### config.mk
export PLATFORM = ihp-sg13g2
export DESIGN_NAME = comparator_serial_cmp
export DESIGN_NICKNAME = d
export VERILOG_FILES = /design/src/rtl/comparator_serial_cmp.sv
export SDC_FILE = /design/constraint.sdc
export NUM_CORES = 1
export LEC_CHECK = 0
export BUFFER_PORTS_ARGS = -buffer_cell sg13g2_buf_2
export CORE_MARGIN = 24
export CORE_UTILIZATION = 58
export CTS_CLUSTER_SIZE = 6
export DETAILED_ROUTE_END_ITERATION = 7
export HOLD_SLACK_MARGIN = 0.03
export PLACE_DENSITY = 0.86
export SYNTH_ARGS = -nofsm -noshare
export SYNTH_HDL_FRONTEND = slang
export SYNTH_SLANG_ARGS = --single-unit
### constraint.sdc
create_clock -name clk -period 2.7 [get_ports clk]
set_input_delay 0.27 -clock clk [delete_from_list [all_inputs] [get_ports clk]]
set_output_delay 0.27 -clock clk [all_outputs]
set_load 0.02 [all_outputs]
### src/rtl/comparator_serial_cmp.sv
// comparator_serial_cmp
//
// Multi-cycle magnitude comparator. Two WIDTH-bit operands are compared
// DIGIT bits per cycle, most-significant digit first. Operands are unsigned
// or two's complement (SIGNED), and the operation can stop on the first
// differing digit (EARLY_EXIT=1) or always spend WIDTH/DIGIT compare cycles
// (EARLY_EXIT=0, constant latency).
//
// Ports
//   clk        rising-edge clock
//   rst        synchronous, active-high reset
//   in_valid   operand pair offered
//   in_ready   block can accept (high only while idle)
//   a, b       operands, captured on in_valid & in_ready
//   out_valid  result available (high only while holding a result)
//   out_ready  consumer accepts the result
//   eq/gt/lt   registered result, one-hot whenever out_valid is high;
//              held until the next result is produced

module comparator_serial_cmp #(
  parameter int WIDTH      = 16,
  parameter int DIGIT      = 4,
  parameter int SIGNED     = 0,
  parameter int EARLY_EXIT = 1
) (
  input  logic             clk,
  input  logic             rst,
  input  logic             in_valid,
  output logic             in_ready,
  input  logic [WIDTH-1:0] a,
  input  logic [WIDTH-1:0] b,
  output logic             out_valid,
  input  logic             out_ready,
  output logic             eq,
  output logic             gt,
  output logic             lt
);

  localparam int NDIG  = WIDTH / DIGIT;
  localparam int IDX_W = (NDIG > 1) ? $clog2(NDIG) : 1;

  generate
    if ((WIDTH <= 0) || (DIGIT <= 0) || ((WIDTH % DIGIT) != 0)) begin : g_bad_cfg
      $error("comparator_serial_cmp: WIDTH must be a positive multiple of DIGIT");
    end
  endgenerate

  typedef enum logic [1:0] {
    S_IDLE = 2'd0,
    S_RUN  = 2'd1,
    S_DONE = 2'd2
  } state_t;

  state_t state, state_nxt;

  logic [WIDTH-1:0] a_q, b_q;
  logic [IDX_W-1:0] idx;
  logic             sticky_diff;
  logic             sticky_gt;

  logic [DIGIT-1:0] dig_a, dig_b;
  logic             dig_ne, dig_gt;
  logic             last_dig;
  logic             accept;

  logic load_res;
  logic eq_nxt, gt_nxt, lt_nxt;

  // Unsigned digit compare; returns {differ, a_greater}.
  function automatic logic [1:0] digit_cmp(input logic [DIGIT-1:0] x,
                                           input logic [DIGIT-1:0] y);
    digit_cmp = {(x != y), (x > y)};
  endfunction

  assign in_ready  = (state == S_IDLE);
  assign out_valid = (state == S_DONE);
  assign accept    = in_valid && (state == S_IDLE);

  assign dig_a             = a_q[int'(idx) * DIGIT +: DIGIT];
  assign dig_b             = b_q[int'(idx) * DIGIT +: DIGIT];
  assign {dig_ne, dig_gt}  = digit_cmp(dig_a, dig_b);
  assign last_dig          = (idx == '0);

  // State register
  always_ff @(posedge clk) begin
    if (rst) begin
      state <= S_IDLE;
    end else begin
      state <= state_nxt;
    end
  end

  // Next state and result load
  always_comb begin
    state_nxt = state;
    load_res  = 1'b0;
    eq_nxt    = 1'b0;
    gt_nxt    = 1'b0;
    lt_nxt    = 1'b0;
    case (state)
      S_IDLE: begin
        if (in_valid) begin
          state_nxt = S_RUN;
        end
      end
      S_RUN: begin
        if (EARLY_EXIT != 0) begin
          if (dig_ne) begin
            load_res  = 1'b1;
            gt_nxt    = dig_gt;
            lt_nxt    = !dig_gt;
            state_nxt = S_DONE;
          end else if (last_dig) begin
            load_res  = 1'b1;
            eq_nxt    = 1'b1;
            state_nxt = S_DONE;
          end
        end else if (last_dig) begin
          // The sticky value covers digits above this one; if nothing has
          // differed yet, the lowest digit decides.
          load_res  = 1'b1;
          state_nxt = S_DONE;
          if (sticky_diff) begin
            gt_nxt = sticky_gt;
            lt_nxt = !sticky_gt;
          end else if (dig_ne) begin
            gt_nxt = dig_gt;
            lt_nxt = !dig_gt;
          end else begin
            eq_nxt = 1'b1;
          end
        end
      end
      S_DONE: begin
        if (out_ready) begin
          state_nxt = S_IDLE;
        end
      end
      default: begin
        state_nxt = S_IDLE;
      end
    endcase
  end

  // Digit index: starts at the top digit, walks down one per RUN cycle
  always_ff @(posedge clk) begin
    if (rst) begin
      idx <= '0;
    end else if (accept) begin
      idx <= IDX_W'(NDIG - 1);
    end else if ((state == S_RUN) && !last_dig) begin
      idx <= idx - 1'b1;
    end
  end

  // Result registers, written only when a result is produced
  always_ff @(posedge clk) begin
    if (rst) begin
      eq <= 1'b0;
      gt <= 1'b0;
      lt <= 1'b0;
    end else if (load_res) begin
      eq <= eq_nxt;
      gt <= gt_nxt;
      lt <= lt_nxt;
    end
  end

  // Operand capture. Flipping the sign bit of both operands maps two's
  // complement order onto unsigned order, so the digit walk stays unsigned.
  always_ff @(posedge clk) begin
    if (accept) begin
      a_q <= a;
      b_q <= b;
      if (SIGNED != 0) begin
        a_q[WIDTH-1] <= ~a[WIDTH-1];
        b_q[WIDTH-1] <= ~b[WIDTH-1];
      end
    end
  end

  // First-difference latch for the constant-latency mode
  always_ff @(posedge clk) begin
    if (accept) begin
      sticky_diff <= 1'b0;
      sticky_gt   <= 1'b0;
    end else if ((state == S_RUN) && !sticky_diff && dig_ne) begin
      sticky_diff <= 1'b1;
      sticky_gt   <= dig_gt;
    end
  end

endmodule

==> results of run 1 <==
synth_stat cells, types with 2 or more instances:
library cell   n
mux2_1        32
nor2_1         4
dfrbpq_1      39
nand3b_1       2
mux4_1         8
nor2b_1        4
or2_2          2
nand2_1        4
buf_1          3
o21ai_1        4
nand2b_1       6
a21oi_1        8
inv_1          3
nand3_1        3
xor2_1         4
per-stage QoR:
step / hold WS, ns / instances
floorplan: 0.299 / 171
global placement: 0.295 / 212
detailed placement: 0.301 / 212
CTS: 0.193 / 222
global route: 0.184 / 222
finish: 0.205 / 222
cells in the final DEF, fill, tap and decap left out:
master,n
buf_2,40
dfrbpq_1,39
tiehi,39
mux2_1,32
buf_4,9
mux4_1,8
a21oi_1,8
nand2b_1,6
buf_1,6
nor2_1,4
inv_1,4
nand2_1,4
xor2_1,4
o21ai_1,4
nor2b_1,4
nand3_1,3
or2_2,2
nand3b_1,2
nor4_2,1
and2_1,1
a21o_1,1
a22oi_1,1
kinds of logic (layout without fill, tap and decap cells):
family / count (synthesis) / after routing / share of synthesized area [%]
flip-flops: 39 / 39 / 57.2
XOR/XNOR: 4 / 4 / 1.74
buffers and inverters: 8 / 59 / 2.77
AO/OA/AOI/OAI: 14 / 14 / 3.96
AND/OR/NAND/NOR: 27 / 27 / 7.60
other: 1 / 39 / 0.217
multiplexers: 40 / 40 / 26.5
cell type report:
cell class	count	area [um^2]
Multi-Input combinational cell	85	1330
Inverter	3	16.3
Sequential cell	39	1910
Timing Repair Buffer	46	406
Fill cell	227	1360
Clock inverter	1	5.44
Tie cell	39	283
Clock buffer	9	131
worst max path at each step:
stage	cells past startpoint	from	end
finish	7	idx[0]	lt
global route	7	idx[0]	lt
CTS	7	idx[0]	lt
detailed placement	7	idx[0]	lt
global placement	7	idx[0]	lt
floorplan	7	idx[0]	lt
flip-flops by register name, summed over array words and instances (netlist names):
register,count
eq,1
b_q,16
idx,2
a_q,16
lt,1
gt,1
state,2
routing by layer:
metal	share of wire, %	vias to the layer above	wire length [um]	global-route usage, %
Metal1	-	661	-	-
Metal2	55	523	3010	13.8
Metal3	42	28	2300	7.53
Metal4	2.8	3	155	0.120
Metal5	0.78	-	43	0
power by group through the flow:
stage	Combinational, W	Sequential [W]	Clock (W)
2_1_floorplan	0.000246	0.000972	0
3_3_place_gp	0.000287	0.000990	0
3_5_place_dp	0.000298	0.000994	0
4_1_cts	0.000300	0.000986	0.000251
5_1_grt	0.000326	0.000994	0.000275
6_report	0.000302	0.000982	0.000245
critical path, delay by kind of cell (launching register included):
kind	cells	cell delay, ns
simple gates	3	0.44
mux	1	0.33
flops	1	0.30
buf+inv	1	0.29
xor+xnor	1	0.13
compound gates	1	0.09
==> results.json, run 1 <==
{
  "hold_violations": 0,
  "drt-initial-drc-count": 50,
  "dr.pass1.iters": 4,
  "max_slew_margin_pct": 89.2,
  "peakVddDrop_mv": 2.55,
  "p_sw_share_pct": 19.3,
  "reg2reg_to": "lt",
  "die_area_mm2": 0.0153,
  "finClkSkew_ns": 0.00512,
  "cts-root-buf": "buf_4",
  "drv_fanout": 0,
  "diodes": 0,
  "maxSlewViolCount": 0,
  "io_pins": 41,
  "ctsResizeCount": 0,
  "start_util_pct": 61.3,
  "r2r_cells": 7,
  "max_freq_mhz": 587,
  "setup_viol": 0,
  "ys_seq_area_share_pct": 57.2,
  "tap_cells": 0,
  "hold_end": "gt",
  "fin_crit_ns": 1.70,
  "finalCritPeriodShare_pct": 63.1,
  "gp_congestion": 0.511,
  "synth_cell_type_count": 22,
  "coreArea_mm2": 0.00545,
  "leakage_nw": 111,
  "clkPwrFrac_pct": 16.0,
  "min_path_cells": 2,
  "insertion_delay_ns": 0.22,
  "ant_nets": 0,
  "syn_area_mm2": 0.00334,
  "wire_per_inst_um": 24.8,
  "cts_max_level": 3,
  "stdcell_area_mm2": 0.00408,
  "reg2reg_slack_ns": 1.0,
  "hold_buffers": 0,
  "setup_slack_ns": 0.996,
  "clock-sinks": 39,
  "layout-drive-gt1-share_pct": 23.4,
  "area_delta_synth_final_pct": 22.2,
  "via_count": 1215,
  "num_rows": 19,
  "yosys_warnings": 1,
  "required_ns": 2.80,
  "grt.overflow.total": 0,
  "dp_slack_ns": 1.04,
  "tightest_slew_ns": 0.270,
  "clk_pin_slew_ns": 0.04,
  "rsz0062_at_grt": "no",
  "fin_tns_setup_ns": 0,
  "hold_class": "in -> reg",
  "grtUsageTotal_pct": 5.17,
  "antenna_found_initial": 0,
  "pwr-share-comb_pct": 19.8,
  "cp_cell_sequence": "buf_1 -> mux4_1 -> xor2_1 -> nor4_2 -> or2_2 -> nand3b_1 -> a21oi_1",
  "grt_start_max_net_pins": 9,
  "syn_area_per_cell_um2": 25.1,
  "p_int_w": 0.00123,
  "p_switching_w": 0.000295,
  "grt_pass1_vias": 1306,
  "cap_viol_max_count": 0,
  "cts_buffer_depth": 2,
  "die_x_um": 124,
  "numCtsBuffers": 9,
  "nNetsFinal": 259,
  "cp-start-kind": "flip-flop",
  "final_util_pct": 75.0,
  "yosysTopAreaCell": "dfrbpq_1",
  "via_per_inst": 5.47,
  "slowest_delay_ns": 0.33,
  "dpl_cell_area_mm2": 0.00395,
  "chipHeight_um": 124,
  "powerDensity_mw_per_mm2": 374,
  "critical_path_class": "reg -> reg",
  "portBuffers": 40,
  "cts_tree": "built",
  "hp-start": "rst",
  "netlist_top_cells_area": "dfrbpq_1, mux2_1, mux4_1, a21oi_1, xor2_1",
  "cp-end-kind": "flip-flop",
  "p_seq_share_pct": 64.2,
  "post-cts-setup-buffer-count": 0,
  "ys_seq_elements": 39,
  "grt_pass1_wl_um": 8480,
  "drc": 0,
  "crit_path_top_delay_cell": "mux4_1",
  "cp_max_fo": 8,
  "wirelength_um": 5510,
  "yosys.area.top_type_share_pct": 57.2,
  "cp.arrival_ns": 1.80,
  "synth_flop_cell": "dfrbpq_1",
  "dp_hpwl_um": 4610,
  "total_power_w": 0.00153,
  "status": "complete, no violations",
  "syn_inst": 133,
  "r2r_start": "idx[0]"
}
No activity file was read; power rests on OpenSTA's default activity.
==> run 2: changes to the inputs <==
Settings changed: CORE_UTILIZATION 58 to 54, PLACE_DENSITY 0.86 to 0.81.
Clock period 2.7 ns to 1.6 ns, I/O delays scaled along.
==> results.json, run 2 (synthesized netlist as in run 1, its figures left out) <==
{
  "status": "complete, no violations",
  "setup_viol": 0,
  "fill_cells": 276,
  "max_freq_mhz": 693,
  "io_pins": 41,
  "cp_cell_sequence": "buf_2 -> mux4_1 -> xor2_1 -> nor4_2 -> or2_2 -> nand3b_1 -> a21oi_1",
  "wire_per_inst_um": 24.8,
  "rsz0062_at_grt": "no",
  "pwr-share-comb_pct": 20.0,
  "grt_pass1_wl_um": 8640,
  "fin_crit_ns": 1.44,
  "r2r_cells": 7,
  "final_cell_mix": "buf_2, dfrbpq_1, tiehi, mux2_1, buf_4",
  "via_count": 1173,
  "fin_tns_setup_ns": 0,
  "insertion_delay_ns": 0.22,
  "dr.pass1.iters": 4,
  "hold_violations": 0,
  "die_area_mm2": 0.0160,
  "final_common_cell": "buf_2",
  "grt.overflow.total": 0,
  "dp_slack_ns": 0.133,
  "dr_wl_metal4_um": 66,
  "gp_congestion": 0.497,
  "p_switching_w": 0.000490,
  "cts_buffer_depth": 2,
  "diodes": 0,
  "start_util_pct": 56.5,
  "p_seq_share_pct": 64.0,
  "cp-start-kind": "flip-flop",
  "path_depth": 7,
  "die_x_um": 127,
  "max_slew_margin_pct": 88.6,
  "r2r_start": "idx[0]",
  "critical_path_class": "reg -> reg",
  "cp.arrival_ns": 1.54,
  "cts_max_level": 3,
  "coreArea_mm2": 0.00591,
  "cap_viol_max_count": 0,
  "crit_path_top_delay_cell": "mux4_1",
  "dp_hpwl_um": 4600,
  "biggestRegsByFlops": "a_q x16, b_q x16",
  "critPathLaunch": "idx[0]",
  "chipHeight_um": 127,
  "setup_slack_ns": 0.156,
  "crit_path_end": "lt",
  "hold_class": "in -> reg",
  "drv_fanout": 0,
  "numCtsBuffers": 9,
  "dr.max_layer_used": "Metal4",
  "finalCritPeriodShare_pct": 90.2,
  "via_per_inst": 5.26,
  "drt-initial-drc-count": 34,
  "cpLargestDelayFamily": "simple AND/OR/NAND/NOR gates",
  "crit_buf_inv": 1,
  "ant_nets": 0,
  "num_rows": 20,
  "tightest_slew_ns": 0.286,
  "p_sw_share_pct": 19.0,
  "grt_pass1_vias": 1324,
  "required_ns": 1.70,
  "cts_tree": "built",
  "leakage_nw": 139,
  "wl_metal3_um": 2350,
  "area_delta_synth_final_pct": 22.6,
  "grt_start_max_net_pins": 9,
  "peakVddDrop_mv": 5.94,
  "metal2Wirelength_um": 3110,
  "portBuffers": 40,
  "reg2reg_to": "lt",
  "finClkSkew_ns": 0.00337,
  "drc": 0,
  "nNetsFinal": 260,
  "p_int_w": 0.00208,
  "powerDensity_mw_per_mm2": 629,
  "layout-drive-gt1-share_pct": 24.7,
  "grtUsageTotal_pct": 5.14,
  "slowest_delay_ns": 0.32,
  "clkPwrFrac_pct": 16.0,
  "maxSlewViolCount": 0,
  "reg2reg_slack_ns": 0.16,
  "tap_cells": 0,
  "cp-end-kind": "flip-flop",
  "clk_pin_slew_ns": 0.04,
  "cp_max_fo": 8,
  "cts-root-buf": "buf_4",
  "clock-sinks": 39,
  "antenna_found_initial": 0,
  "wirelength_um": 5520
}
-- run 2: cell types whose count changed in the layout (fill, tap and decap cells not counted) --
cell / delta
buf_2: +3
buf_1: -2
-- run 2: metal layers --
layer / track usage, % / up-vias
Metal1: - / 659
Metal2: 13.5 / 504
Metal3: 7.77 / 10
Metal4: 0 / 0
Metal5: 0 / -
-- run 2: how the worst min path moves through the flow --
stage | cells after the start | endpoint | slack (ns) | from
after floorplan | 1 | gt | 0.21 | rst
after global placement | 2 | gt | 0.29 | gt
after detailed placement | 2 | gt | 0.30 | gt
after CTS | 2 | lt | 0.08 | rst
after global routing | 2 | gt | 0.07 | rst
final | 2 | gt | 0.08 | rst
-- run 2: power by group through the flow --
stage	Clock, W	Combinational, W	Sequential, W
floorplan	0	0.000416	0.00164
global placement	0	0.000494	0.00166
detailed placement	0	0.000515	0.00167
CTS	0.000423	0.000517	0.00165
global route	0.000460	0.000564	0.00167
finish	0.000411	0.000516	0.00165
-- run 2: area by class of cell --
class / instances / area (um^2) / share of cell area [%]
flip-flops and latches: 39 / 1910 / 46.7
clock buffers: 9 / 131 / 3.19
inverters: 3 / 16.3 / 0.399
clock inverters: 1 / 5.44 / 0.133
multi-input cells: 85 / 1330 / 32.5
repair buffers: 47 / 419 / 10.2
tie cells: 39 / 283 / 6.91
-- run 2: worst register-to-register path, stage by stage (launching register included) --
cell and delay (ns):
dfrbpq_1 0.19, buf_2 0.17, mux4_1 0.32, xor2_1 0.13, nor4_2 0.18, or2_2 0.15
nand3b_1 0.09, a21oi_1 0.08
-- run 2: what timing repair did --
item,in CTS,in global routing
hold buffers,0,0
endpoints found under the setup margin,0,1
setup buffers,0,0
resized for setup,0,1
-- run 2: per-stage QoR --
step / area, um^2 / utilization [%] / hold slack (ns) / power (W) / std cells
after floorplan: 3620 / - / 0.213 / 0.00206 / 171
after global placement: 3960 / 66.9 / 0.293 / 0.00216 / 213
after detailed placement: 3960 / 66.9 / 0.300 / 0.00218 / 213
after CTS: 4090 / 69.2 / 0.0774 / 0.00259 / 223
after global routing: 4100 / 69.2 / 0.0673 / 0.00269 / 223
final: 4100 / 69.2 / 0.0839 / 0.00257 / 223
==> run 3: changes to the inputs <==
Settings changed: CELL_PAD_IN_SITES_DETAIL_PLACEMENT set to 0, CELL_PAD_IN_SITES_GLOBAL_PLACEMENT set to 2, CORE_UTILIZATION 54 to 39, PLACE_DENSITY 0.81 to not set, PLACE_DENSITY_LB_ADDON set to 0.1.
==> results.json, run 3 (synthesized netlist as in run 1, its figures left out) <==
{
  "status": "complete, no violations",
  "num_rows": 23,
  "final_cell_mix": "buf_2, dfrbpq_1, tiehi, mux2_1, buf_4",
  "ctsResizeCount": 0,
  "fin_crit_ns": 1.41,
  "cts_tree": "built",
  "die_x_um": 141,
  "p_switching_w": 0.000491,
  "cts_buffer_depth": 2,
  "required_ns": 1.70,
  "rsz0062_at_grt": "no",
  "final_common_cell": "buf_2",
  "tap_cells": 0,
  "area_delta_synth_final_pct": 23.3,
  "dr.pass1.iters": 3,
  "post-cts-setup-buffer-count": 0,
  "ant_nets": 0,
  "p_seq_share_pct": 64.2,
  "peakVddDrop_mv": 6.22,
  "cpLargestDelayFamily": "simple AND/OR/NAND/NOR gates",
  "grt.overflow.total": 0,
  "coreArea_mm2": 0.00801,
  "drt-initial-drc-count": 33,
  "antenna_found_initial": 0,
  "start_util_pct": 41.7,
  "gp_congestion": 0.498,
  "dp_hpwl_um": 4790,
  "die_area_mm2": 0.0198,
  "grt_pass1_vias": 1312,
  "powerDensity_mw_per_mm2": 627,
  "placed_cells": 213,
  "fin_tns_setup_ns": 0,
  "stdcell_count": 223,
  "clock-sinks": 39,
  "tightest_slew_ns": 0.321,
  "cp-end-kind": "flip-flop",
  "slowest_delay_ns": 0.27,
  "max_freq_mhz": 712,
  "hold_buffers": 0,
  "insertion_delay_ns": 0.22,
  "finalCritPeriodShare_pct": 87.8,
  "via_per_inst": 5.17,
  "total_power_w": 0.00258,
  "crit_buf_inv": 1,
  "drc": 0,
  "biggestRegsByFlops": "a_q x16, b_q x16",
  "grt_start_max_net_pins": 9,
  "p_sw_share_pct": 19.0,
  "cp-start-kind": "flip-flop",
  "layout-drive-gt1-share_pct": 25.6,
  "grt_pass1_wl_um": 8860,
  "max_slew_margin_pct": 87.2,
  "p_int_w": 0.00209,
  "crit_path_top_delay_cell": "mux4_1",
  "hold_class": "in -> reg",
  "clk_pin_slew_ns": 0.04,
  "chipHeight_um": 141,
  "cp_cell_sequence": "buf_8 -> mux4_1 -> xor2_1 -> nor4_2 -> or2_2 -> nand3b_1 -> a21oi_1",
  "via_count": 1153,
  "setup_viol": 0,
  "diodes": 0,
  "grtUsageTotal_pct": 4.27,
  "numCtsBuffers": 9,
  "cp.arrival_ns": 1.51,
  "cap_viol_max_count": 0,
  "wirelength_um": 5700,
  "hold_violations": 0,
  "pwr-share-comb_pct": 19.8,
  "clkPwrFrac_pct": 16.1,
  "drv_fanout": 0,
  "leakage_nw": 264,
  "cts_max_level": 3,
  "finClkSkew_ns": 0.00454,
  "io_pins": 41,
  "wire_per_inst_um": 25.5,
  "portBuffers": 40,
  "stdcell_area_mm2": 0.00412,
  "dpl_cell_area_mm2": 0.00398,
  "cts-root-buf": "buf_4",
  "nNetsFinal": 260,
  "critical_path_class": "reg -> reg",
  "cp_max_fo": 8,
  "maxSlewViolCount": 0
}
## run 3: cell types whose count changed in the layout (fill, tap and decap cells not counted)
cell,previous run,this run
buf_1,4,2
buf_8,0,1
buf_4,9,10
## run 3: layout make-up
class / instances / area, um^2
fillers: 457 / 3890
clock buffers: 9 / 131
repair buffers: 47 / 443
tie cells: 39 / 283
flip-flops and latches: 39 / 1910
multi-input cells: 85 / 1330
clock inverters: 1 / 5.44
inverters: 3 / 16.3
## run 3: path summary, 6_finish.rpt
path | from | endpoint | slack (ns) | depth (start not counted)
min reg2reg | lt | lt | 0.31 | 2
min | rst | lt | 0.09 | 2
max | idx[0] | lt | 0.19 | 7
max reg2reg | idx[0] | lt | 0.19 | 7
## run 3: metrics by stage
| step | utilization (%) | hold slack [ns] | worst slack, ns |
|---|---|---|---|
| 2_1_floorplan | - | 0.213 | 0.296 |
| 3_3_place_gp | 49.7 | 0.295 | 0.257 |
| 3_5_place_dp | 49.7 | 0.307 | 0.190 |
| 4_1_cts | 51.4 | 0.0755 | 0.167 |
| 5_1_grt | 51.4 | 0.0678 | 0.0916 |
| 6_report | 51.4 | 0.0851 | 0.195 |
## run 3: power by group through the flow
stage               logic (W)  clock network, W  registers, W
global placement     0.000500                 0       0.00168
detailed placement   0.000515                 0       0.00168
floorplan            0.000416                 0       0.00164
global route         0.000566          0.000476       0.00168
CTS                  0.000517          0.000430       0.00166
finish               0.000510          0.000415       0.00166
## run 3: layer usage
layer | vias to the layer above | routed length (um) | part of all wire (%) | track usage [%]
Metal5 | - | 0 | 0 | 0
Metal4 | 0 | 18 | 0.32 | 0
Metal3 | 2 | 2580 | 45 | 6.86
Metal2 | 491 | 3100 | 54 | 10.6
Metal1 | 660 | - | - | -
